===== src/rtl/frac_divider.sv =====
// Restoring fractional divider: dividend/divider as an unsigned Q0.FW value, one bit per clock.
// Optional macro DIVIDER_DONE_EN adds a one-clock 'done' pulse after the final step.
module frac_divider #(
  parameter int DW = 7,
  parameter int FW = 8,
  parameter int CW = 3
) (
  input  logic          clk,
  input  logic          rst,
  input  logic [CW-1:0] cycle_cnt,
  input  logic [DW-1:0] divider,
  input  logic [DW-1:0] dividend,
  output logic [FW-1:0] frac_val
`ifdef DIVIDER_DONE_EN
  ,
  output logic          done
`endif
);

  logic [DW:0]   rem;
  logic [DW:0]   src;
  logic [DW:0]   t;
  logic [DW:0]   rem_next;
  logic [DW:0]   div_ext;
  logic          step_bit;
  logic          active;
  logic          sat;
  logic          start;
  logic          step_en;
  logic          last;
  logic [FW-1:0] frac_next;

  assign div_ext = {1'b0, divider};
  assign start   = (cycle_cnt == '0);
  // Counter values at or beyond FW never advance the division.
  assign step_en = !start && active && (int'(cycle_cnt) < FW);
  assign last    = step_en && (int'(cycle_cnt) == FW - 1);

  // One restoring step: shift the partial remainder, subtract if it fits.
  always_comb begin
    src      = start ? {1'b0, dividend} : rem;
    t        = src << 1;
    step_bit = (t >= div_ext);
    rem_next = step_bit ? (t - div_ext) : t;
  end

  always_comb begin
    frac_next = frac_val;
    if (start) begin
      frac_next         = '0;
      frac_next[FW-1]   = step_bit;
    end else if (step_en) begin
      for (int i = 0; i < FW; i++) begin
        if (i == FW - 1 - int'(cycle_cnt)) frac_next[i] = step_bit;
      end
      // Division by zero or an improper fraction clamps to all ones.
      if (last && sat) frac_next = '1;
    end
  end

  always_ff @(posedge clk or negedge rst) begin
    if (!rst) begin
      rem      <= '0;
      active   <= 1'b0;
      sat      <= 1'b0;
      frac_val <= '0;
    end else begin
      frac_val <= frac_next;
      if (start) begin
        rem    <= rem_next;
        active <= 1'b1;
        sat    <= (divider == '0) || (dividend >= divider);
      end else if (step_en) begin
        rem <= rem_next;
        if (last) active <= 1'b0;
      end
    end
  end

`ifdef DIVIDER_DONE_EN
  always_ff @(posedge clk or negedge rst) begin
    if (!rst) begin
      done <= 1'b0;
    end else begin
      done <= last;
    end
  end
`endif

endmodule


===== config.mk =====
export PLATFORM = asap7
export DESIGN_NAME = frac_divider
export DESIGN_NICKNAME = d
export VERILOG_FILES = /design/src/rtl/frac_divider.sv
export SDC_FILE = /design/constraint.sdc
export NUM_CORES = 1
export LEC_CHECK = 0
export ABC_AREA = 1
export BUFFER_PORTS_ARGS = -buffer_cell BUFx4_ASAP7_75t_R
export CAP_MARGIN = 30
export CORE_MARGIN = 1
export CORE_UTILIZATION = 35
export CORNER = TC
export DETAILED_ROUTE_END_ITERATION = 12
export PLACE_DENSITY = 0.55
export REMOVE_ABC_BUFFERS = 1
export SLEW_MARGIN = 20
export SYNTH_ARGS = -nofsm -noshare
export SYNTH_HDL_FRONTEND = slang
export SYNTH_SLANG_ARGS = --single-unit

===== constraint.sdc =====
# times in ps, capacitances in fF
create_clock -name clk -period 386 [get_ports clk]
set_input_delay 19.3 -clock clk [delete_from_list [all_inputs] [get_ports clk]]
set_output_delay 19.3 -clock clk [all_outputs]
set_load 2 [all_outputs]

**Yosys cells after proc, flatten, opt, wreduce, memory -nomap -nowiden**

Index checks and enable logic that the tools add are counted.

- Bits in registers: 17
- Input bits: 19

- $lt $le $gt $ge: 2
- Muxes and demuxes: 18
- Reductions and logical operators: 27
- Eq/ne operators: 8
- Add/subtract/negate cells: 2

Operators by type and width:

| operator | count |
|---|---|
| logical NOT 32 bit | 1 |
| 2-to-1 mux 7 bit | 4 |
| 2-to-1 mux 8 bit | 3 |
| nonzero test 3 bit | 8 |
| AND reduction 2 bit | 9 |
| equality test 4 bit (first input constant) | 4 |
| 2-to-1 mux 1 bit | 11 |
| equality test 3 x 4 -> 1 bit (first input constant) | 2 |
| >= comparator 8 x 7 -> 1 bit | 1 |
| >= comparator 7 bit | 1 |
| logical NOT 7 bit | 1 |
| subtractor 7 bit | 1 |
| equality test 2 x 4 -> 1 bit (first input constant) | 1 |
| nonzero test 2 bit | 2 |
| subtractor 3 x 3 -> 4 bit (first input constant) | 1 |
| equality test 3 x 1 -> 1 bit (second input constant) | 1 |
| logical AND 1 bit | 3 |
| logical NOT 3 bit | 1 |
| logical NOT 1 bit | 1 |
| logical OR 1 bit | 1 |

**Logic depth before layout (Yosys ltp)**

Gate-level depths: netlist of the first run.

- Depth in word-level cells: 8
- Depth in mapped cells: 16
- Depth with buffers taken out: 15

**Least setup slack after synthesis of the first run**

OpenSTA, ideal clock, no wires.

- Path type: input to register
- Start point: in cycle_cnt[0]
- End point: reg rem[5]
- Path buffers: 1
- Stages on the path: 15
- Data required time: 360.5 ps
- Setup slack: -7.0 ps
- Data arrival time: 367.5 ps
- Setup time: 25.5 ps
- Cell sequence: NOR2x2 -> NAND2x2 -> BUFx12f -> INVx1 -> NOR2x1 -> AO21x1 -> FAx1 -> NOR2x1 -> INVx1 -> AOI21x1 -> OAI21x1 -> INVx1 -> AOI21x1 -> NOR2x1 -> OAI21x1

- Cells in the longest elaborated chain, start to end: 6

RTL lines:

| item | RTL line | RTL |
|---|---|---|
| from (decl) | 10 | `input logic [CW-1:0] cycle_cnt,` |
| logical NOT 3 bit (*) | 34 | `assign start = (cycle_cnt == '0);` |
| 2-to-1 mux 7 bit | 41 | `src = start ? {1'b0, dividend} : rem;` |
| subtractor 7 bit or >= comparator 8 x 7 -> 1 bit (tied branches) | 44, 43 |  |
| 2-to-1 mux 7 bit | 44 | `rem_next = step_bit ? (t - div_ext) : t;` |
| 2-to-1 mux 7 bit | 73 | `end else if (step_en) begin` |
| 2-to-1 mux 7 bit | 69 | `if (start) begin` |
| to (signal assigned) | 70 | `rem <= rem_next;` |
| to (signal assigned) | 74 | `rem <= rem_next;` |
| to (decl) | 20 | `logic [DW:0] rem;` |

Mark *: on every way between the ends. The rest lies on a longest branch, timed or not. The select of a mux whose other input is x is not followed.
A chain may end at the register's enable or synchronous reset.

**Final worst setup path of the first run**

- Start point: reg rem[0]
- End point: reg rem[5]

- Cells in the longest elaborated chain, start to end: 5

RTL lines:

| item | RTL line |
|---|---|
| 2-to-1 mux 7 bit (*) | 41 |
| subtractor 7 bit or >= comparator 8 x 7 -> 1 bit (tied branches) | 44, 43 |
| 2-to-1 mux 7 bit (*) | 44 |
| 2-to-1 mux 7 bit | 73 |
| 2-to-1 mux 7 bit (*) | 69 |

Marked as above.

==> impl_table.tex, run 1 <==
\begin{tabular}{lr}
\hline
Metric & Value \\
\hline
\multicolumn{2}{l}{\textbf{Pwr}} \\
\quad Total power per unit cell area & 12500 nW/um\^{}2 \\
\quad Int Pwr & 212 uW \\
\quad Net Sw Frac & 0.476 \\
\quad Power share of the combinational group & 0.661 \\
\quad Total power after layout & 405 uW \\
\quad Peak supply drop & 2.34 mV \\
\quad Share of power burned in registers & 0.247 \\
\quad Net Sw Power & 193 uW \\
\quad Clk network pwr share & 0.091 \\
\quad Leakage power figure & 20.8 nW \\
\multicolumn{2}{l}{\textbf{Critical path}} \\
\quad Register-to-register setup slack & 30 ps \\
\quad Startpoint types & flop \\
\quad Slowest cell on crit path & DFFASRHQNx1 \\
\quad Critical path buffers and inverters & 2 \\
\quad Worst Reg2Reg Path Length in Cells & 11 \\
\quad Cell chain of the critical path & NOR2x1, AO21x1, FAx1, NOR2x1, INVx1, AOI21x1, OAI21x1, INVx1, AOI21x1, NOR2x1, OAI21x1 \\
\quad Crit. End Element & flop \\
\quad Startpoint of the lowest-slack register-to-register path & rem[0] \\
\quad Worst reg2reg endpoint & rem[5] \\
\quad Most frequent cell on the critical path & NOR2x1 \\
\quad Required @ worst endpoint & 415 ps \\
\quad Largest driver fanout on the critical path & 7 \\
\quad Type of the worst setup path & reg -> reg \\
\quad Slowest cell delay on critical path & 70 ps \\
\quad Worst endpoint data arrival time & 385 ps \\
\quad Critical path depth & 11 \\
\quad Cell class contributing the biggest share of worst-path delay & compound AO/OA/AOI/OAI gates \\
\multicolumn{2}{l}{\textbf{Synth}} \\
\quad Async set or reset register ratio after synthesis & 1.00 \\
\quad Top cell type by total area after synthesis & DFFASRHQNx1 \\
\quad Most common library cells after synthesis & 40 x INVx1, 32 x AOI21x1, 30 x NOR2x1 \\
\quad Part of the Yosys area used for sequential elements & 0.240 \\
\quad Number of register bits inferred by synthesis & 17 \\
\quad Cell types occupying the most area after synthesis & DFFASRHQNx1 24\%, AOI21x1 14\%, OAI21x1 10\%, NOR2x1 9.8\%, NAND2x1 8.8\% \\
\quad Synth warn & 1 \\
\quad Total standard cell area after synthesis & 26.8 um\^{}2 \\
\quad Area share of the largest cell type after synthesis & 0.240 \\
\quad Top flip-flop cell by instance count after synthesis & DFFASRHQNx1 \\
\quad Mapped Avg Cell Area & 0.119 um\^{}2 \\
\quad Synthesized instance count & 226 \\
\quad Top-count cell post-synth & INVx1 \\
\quad Number of distinct library cells after synthesis & 27 \\
\multicolumn{2}{l}{\textbf{Drt}} \\
\quad Number of detailed-routing iterations run before antenna repair & 2 \\
\quad Wire length per cell after detailed routing & 1.52 um \\
\quad Remaining antenna violation count after routing & 0 \\
\quad Via/cell ratio & 5.70 \\
\quad DRC errors left & 0 \\
\quad Iteration-0 DRC count of the detailed router & 41 \\
\quad Total Routed Length & 514 um \\
\quad Routed via count & 1932 \\
\multicolumn{2}{l}{\textbf{Finish}} \\
\quad Antenna fix cells & 0 \\
\quad Nets & 297 \\
\quad Area of all placed cells without fillers & 32.5 um\^{}2 \\
\quad Area delta synth->final & 21.0\% \\
\quad Proportion of layout cells with a drive suffix above 1 & 0.207 \\
\multicolumn{2}{l}{\textbf{Floorplanning}} \\
\quad DIE WIDTH & 10.8 um \\
\quad Placeable Area & 75.1 um\^{}2 \\
\quad Ports placed on the boundary & 27 \\
\quad Site Rows & 32 \\
\quad Total die area & 116 um\^{}2 \\
\quad Initial standard-cell utilization of the core & 0.357 \\
\quad Die H & 10.8 um \\
\multicolumn{2}{l}{\textbf{STA}} \\
\quad Hold Violations, Final & 0 \\
\quad Fmax & 2810 MHz \\
\quad Final critical path time including I/O delays and setup & 356 ps \\
\quad RSZ-0062 raised after global routing & no \\
\quad Worst Clk Skew & 4.00 ps \\
\quad Pins over their slew limit & 0 \\
\quad Slew of the pin with the lowest slew margin & 90.8 ps \\
\quad Final-layout worst hold slack & 12.8 ps \\
\quad Relative max-transition margin & 0.716 \\
\quad Fraction of the cycle the final worst path needs & 0.923 \\
\quad Final setup viols & 0 \\
\multicolumn{2}{l}{\textbf{CTS}} \\
\quad Clock Tree Buf Depth & 2 \\
\quad Clock net sink count & 17 \\
\quad Number of H-tree levels & 1 \\
\quad Clock-pin slew of the registers on the worst-case setup and hold paths & 33 ps \\
\quad Number of buffers inserted during clock tree synthesis & 3 \\
\quad TritonCTS clock tree & built \\
\quad Source-to-sink clock delay at the later pin of the worst-skew pair & 46 ps \\
\quad Clock root cell & BUFx2 \\
\multicolumn{2}{l}{\textbf{Run}} \\
\quad Number of max-cap violations & 0 \\
\multicolumn{2}{l}{\textbf{Global routing}} \\
\quad Remaining Overflow, GRT & 0 \\
\quad Maximum number of pins on one net before global-route repair & 18 \\
\quad Vias in the first global route & 1876 \\
\quad First-pass GRT wire length & 851 um \\
\quad Global-route usage over all layers & 0.0589 \\
\multicolumn{2}{l}{\textbf{Placement}} \\
\quad Global placement routability congestion & 0.520 \\
\quad IO buf count & 26 \\
\quad Cell Area, Placed & 31.9 um\^{}2 \\
\quad Detailed placer's ending HPWL & 434 um \\
\multicolumn{2}{l}{\textbf{Status}} \\
\quad Result of the run & complete, no violations \\
\multicolumn{2}{l}{\textbf{Hold path}} \\
\quad Type of the worst min-delay path & in -> async \\
\hline
\end{tabular}
layer usage:
layer | GRT usage | wire length [um] | vias to the layer above
M1 | - | - | 801
M2 | 0.130 | 203 | 1058
M3 | 0.125 | 261 | 59
M4 | 0.0194 | 35 | 14
M5 | 0.0104 | 13 | 0
M6 | 0 | 0 | 0
M7 | 0 | 0 | -
through the flow:
stage | utilization | TNS, ps | worst slack (ps) | instances
after floorplan | - | -455 | -45.8 | 238
after global placement | 0.425 | 0 | 9.77 | 333
after detailed placement | 0.425 | 0 | 3.60 | 333
after CTS | 0.432 | 0 | 26.5 | 339
after global routing | 0.432 | 0 | 8.98 | 339
final | 0.432 | 0 | 29.8 | 339
logic make-up after synthesis:
group           Yosys count  synth area share
compound gates           66             0.283
xor+xnor                  6            0.0359
fa+ha+maj                 2            0.0152
buf+inv                  45            0.0896
flops                    17             0.240
other cells               1           0.00163
simple gates             89             0.335
timing repair:
item                                   in CTS  in global routing
resized for setup                           0                  0
setup buffers                               0                  0
setup endpoints to repair                   0                  0
hold buffers                                2                  0
endpoints found under the hold margin      17                  0
sequential cells by signal, indices dropped and copies added (netlist names):
name	cells
frac_val	8
rem	7
sat	1
active	1
final cells by class:
type	count	area, um^2
clock buffers	4	0.423
well taps	64	1.87
tie cells	17	0.744
inverters	41	1.81
fillers	443	42.6
repair buffers	33	3.24
flip-flops and latches	17	6.44
multi-input cells	163	17.9
worst max path at each step:
stage                             from  endpoint  slack [ps]
after floorplan           cycle_cnt[0]    rem[5]         -46
after global placement    cycle_cnt[0]    rem[5]          10
after detailed placement  cycle_cnt[0]    rem[5]           4
after CTS                       rem[0]    rem[5]          26
after global routing            rem[0]    rem[5]           9
final                           rem[0]    rem[5]          30
worst reg2reg max path, stage delays in order, from the launching register on:
cell	delay (ps)
DFFASRHQNx1	70
NOR2x1	17
AO21x1	31
FAx1	44
NOR2x1	19
INVx1	14
AOI21x1	12
OAI21x1	26
INVx1	22
AOI21x1	41
NOR2x1	26
OAI21x1	16
placed cells by master, fill, tap and decap left out, types with 7 or more instances in the layout:
cell type and instances:
BUFx4 26, OR3x1 7, INVx1 40, NOR2x1 30, OAI21x1 23, NAND3x1 13
DFFASRHQNx1 17, NAND2x1 27, TIEHIx1 17, AOI21x1 32
power groups by stage:
stage	Sequential [mW]	Clock [mW]	Combinational, mW
5_1_grt	0.101	0.0394	0.284
2_1_floorplan	0.100	0	0.218
3_3_place_gp	0.102	0	0.269
3_5_place_dp	0.102	0	0.270
4_1_cts	0.100	0.0377	0.271
6_report	0.100	0.0370	0.268
Note: power is estimated with default switching activity, not from simulation.
==> run 2, diff against run 1 <==
Settings changed: PLACE_DENSITY 0.55 to 0.62, REMOVE_ABC_BUFFERS 1 to default.
==> run 2 against run 1 <==
Compared with the run above: fmax rose by 1.0%; total power down 2.6%; non-clock buffer count is the same; critical endpoint unchanged; largest cell class unchanged.
==> impl_table.tex, run 2 (synthesis results as in run 1) <==
\begin{tabular}{lr}
\hline
Metric & Value \\
\hline
\multicolumn{2}{l}{\textbf{STA}} \\
\quad Relative max-transition margin & 0.719 (+0.00312) \\
\quad Final-layout worst hold slack & 12.9 ps (+0.111 ps) \\
\quad Hold Violations, Final & 0 (unchanged) \\
\quad Accumulated negative setup slack & 0 ps (unchanged) \\
\quad Setup WS post-layout & 33.5 ps (+3.64 ps) \\
\quad RSZ-0062 raised after global routing & no \\
\quad Fraction of the cycle the final worst path needs & 0.913 (-0.00944) \\
\quad Worst Clk Skew & 3.92 ps (-0.0743 ps) \\
\quad Final critical path time including I/O delays and setup & 353 ps (-3.64 ps) \\
\quad Pins over their slew limit & 0 (unchanged) \\
\quad Final setup viols & 0 (unchanged) \\
\quad Slew of the pin with the lowest slew margin & 89.8 ps (-0.998 ps) \\
\quad Fmax & 2840 MHz (+1.0\%) \\
\multicolumn{2}{l}{\textbf{CTS}} \\
\quad Clock root cell & BUFx2 \\
\quad Clock Tree Buf Depth & 2 (unchanged) \\
\quad Number of H-tree levels & 1 (unchanged) \\
\quad Count of cells resized by post-cts repair & 0 (unchanged) \\
\quad Number of buffers inserted during clock tree synthesis & 3 (unchanged) \\
\quad Clock-pin slew of the registers on the worst-case setup and hold paths & 30 ps (-3 ps) \\
\quad Post-CTS setup-driven buffer insertion count & 0 (unchanged) \\
\quad TritonCTS clock tree & built \\
\quad Clock net sink count & 17 (unchanged) \\
\quad Source-to-sink clock delay at the later pin of the worst-skew pair & 45 ps (-2 ps) \\
\quad Hold-fix buffers at CTS & 2 (unchanged) \\
\multicolumn{2}{l}{\textbf{Drt}} \\
\quad Wire length per cell after detailed routing & 1.44 um (-5.3\%) \\
\quad DRC errors left & 0 (unchanged) \\
\quad Remaining antenna violation count after routing & 0 (unchanged) \\
\quad Routed via count & 1926 (-0.31\%) \\
\quad Total Routed Length & 487 um (-5.3\%) \\
\quad Via/cell ratio & 5.68 (-0.31\%) \\
\quad Iteration-0 DRC count of the detailed router & 12 (-71\%) \\
\quad Number of detailed-routing iterations run before antenna repair & 2 (unchanged) \\
\multicolumn{2}{l}{\textbf{Finish}} \\
\quad Final standard cell utilization of the core & 0.431 (-0.00155) \\
\quad Biggest regs & frac\_val: 8 flops, rem: 7 flops \\
\quad Register with the most flip-flops & frac\_val \\
\quad Number of flip-flops in the largest register & 8 (unchanged) \\
\quad Most frequent standard cell in the layout excluding fill and tap cells & INVx1 \\
\quad Proportion of layout cells with a drive suffix above 1 & 0.211 (+0.00364) \\
\quad Nets & 297 (unchanged) \\
\quad Highest-count cells in the layout ignoring fill and taps & 39 x INVx1, 32 x AOI21x1, 30 x NOR2x1 \\
\quad Number of fill cells in the layout & 388 (-12\%) \\
\quad Post-Layout Cell Count & 339 (unchanged) \\
\quad Area delta synth->final & 20.5\% \\
\quad Area of all placed cells without fillers & 32.4 um\^{}2 (-0.36\%) \\
\quad Antenna fix cells & 0 (unchanged) \\
\multicolumn{2}{l}{\textbf{Critical path}} \\
\quad Cell chain of the critical path & NOR2x1, AO21x1, FAx1, NOR2x1, INVx1, AOI21x1, OAI21x1, INVx1, AOI21x1, NOR2x1, OAI21x1 \\
\quad Worst Reg2Reg Path Length in Cells & 11 (unchanged) \\
\quad Worst reg2reg endpoint & rem[5] \\
\quad Register-to-register setup slack & 33 ps (+4 ps) \\
\quad Crit path from & rem[0] \\
\quad Startpoint types & flop \\
\quad Worst endpoint data arrival time & 379 ps (-5 ps) \\
\quad Largest driver fanout on the critical path & 7 (unchanged) \\
\quad Critical path buffers and inverters & 2 (unchanged) \\
\quad Required @ worst endpoint & 413 ps (-2 ps) \\
\quad Startpoint of the lowest-slack register-to-register path & rem[0] \\
\quad Slowest cell on crit path & DFFASRHQNx1 \\
\quad Type of the worst setup path & reg -> reg \\
\quad Crit. End Element & flop \\
\quad Slowest cell delay on critical path & 68 ps (-2 ps) \\
\quad Cell class contributing the biggest share of worst-path delay & compound AO/OA/AOI/OAI gates \\
\quad Most frequent cell on the critical path & NOR2x1 \\
\multicolumn{2}{l}{\textbf{Pwr}} \\
\quad Total power per unit cell area & 12200 nW/um\^{}2 (-2.2\%) \\
\quad Total power after layout & 394 uW (-2.6\%) \\
\quad Net Sw Power & 190 uW (-1.2\%) \\
\quad Int Pwr & 204 uW (-3.9\%) \\
\quad Clk network pwr share & 0.068 (-0.023) \\
\quad Share of power burned in registers & 0.255 (+0.008) \\
\quad Power share of the combinational group & 0.678 (+0.017) \\
\quad Leakage power figure & 20.6 nW (-0.96\%) \\
\quad Peak supply drop & 2.20 mV (-5.9\%) \\
\quad Net Sw Frac & 0.483 (+0.00691) \\
\multicolumn{2}{l}{\textbf{Floorplanning}} \\
\quad Placeable Area & 75.1 um\^{}2 (unchanged) \\
\quad DIE WIDTH & 10.8 um (unchanged) \\
\quad Total die area & 116 um\^{}2 (unchanged) \\
\quad Initial standard-cell utilization of the core & 0.357 (unchanged) \\
\quad Die H & 10.8 um (unchanged) \\
\quad Site Rows & 32 (unchanged) \\
\quad Ports placed on the boundary & 27 (unchanged) \\
\multicolumn{2}{l}{\textbf{Global routing}} \\
\quad Vias in the first global route & 1882 (+0.32\%) \\
\quad First-pass GRT wire length & 831 um (-2.4\%) \\
\quad Remaining Overflow, GRT & 0 (unchanged) \\
\quad Global-route usage over all layers & 0.0559 (-0.00295) \\
\quad Maximum number of pins on one net before global-route repair & 18 (unchanged) \\
\multicolumn{2}{l}{\textbf{Placement}} \\
\quad Detailed placer's ending HPWL & 416 um (-4.0\%) \\
\quad Setup WS pre-CTS & 3.81 ps (+0.204 ps) \\
\quad Cell Area, Placed & 31.9 um\^{}2 (about the same) \\
\quad Global placement routability congestion & 0.532 (+2.3\%) \\
\quad IO buf count & 26 (unchanged) \\
\quad Placed insts & 333 (unchanged) \\
\multicolumn{2}{l}{\textbf{Hold path}} \\
\quad Type of the worst min-delay path & in -> async \\
\multicolumn{2}{l}{\textbf{Status}} \\
\quad Result of the run & complete, no violations \\
\multicolumn{2}{l}{\textbf{Run}} \\
\quad Number of max-cap violations & 0 (unchanged) \\
\hline
\end{tabular}
run 2: cell count changes in the layout (fill, tap and decap cells not counted):
cell | before | now
INVx1 | 40 | 39
INVx2 | 1 | 2
BUFx2 | 5 | 6
BUFx10 | 1 | 0
run 2: power by group through the flow:
stage	Clock (mW)	Sequential [mW]	Combinational [mW]
floorplan	0	0.100	0.220
global placement	0	0.103	0.267
finish	0.0267	0.100	0.267
detailed placement	0	0.103	0.269
global route	0.0291	0.102	0.283
CTS	0.0271	0.101	0.270
run 2: worst register-to-register path, stage delays in order (launching register included):
cell	delay, ps
DFFASRHQNx1	68
NOR2x1	16
AO21x1	31
FAx1	44
NOR2x1	19
INVx1	14
AOI21x1	12
OAI21x1	26
INVx1	23
AOI21x1	41
NOR2x1	26
OAI21x1	16
run 2: how the worst max path moves through the flow:
stage | end | slack, ps | depth (start not counted)
6_report | rem[5] | 33 | 11
5_1_grt | rem[5] | 16 | 11
2_1_floorplan | rem[5] | 12 | 15
3_5_place_dp | rem[5] | 4 | 15
3_3_place_gp | rem[5] | 10 | 15
4_1_cts | rem[5] | 32 | 11
run 2: cell type report:
type                            count  area, um^2  share of cell area
Clock buffer                        4       0.292             0.00901
Inverter                           41        1.82              0.0563
Multi-Input combinational cell    163        17.9               0.555
Sequential cell                    17        6.44               0.199
Tap cell                           64        1.87              0.0577
Tie cell                           17       0.744              0.0230
Timing Repair Buffer               33        3.24               0.100
run 2: metal layers:
metal | share of wire | GRT usage | routed length (um)
M2 | 0.40 | 0.132 | 195
M3 | 0.49 | 0.111 | 241
M4 | 0.078 | 0.0219 | 38
M5 | 0.023 | 0.00634 | 11
M6 | 0 | 0 | 0
M7 | 0 | 0 | 0
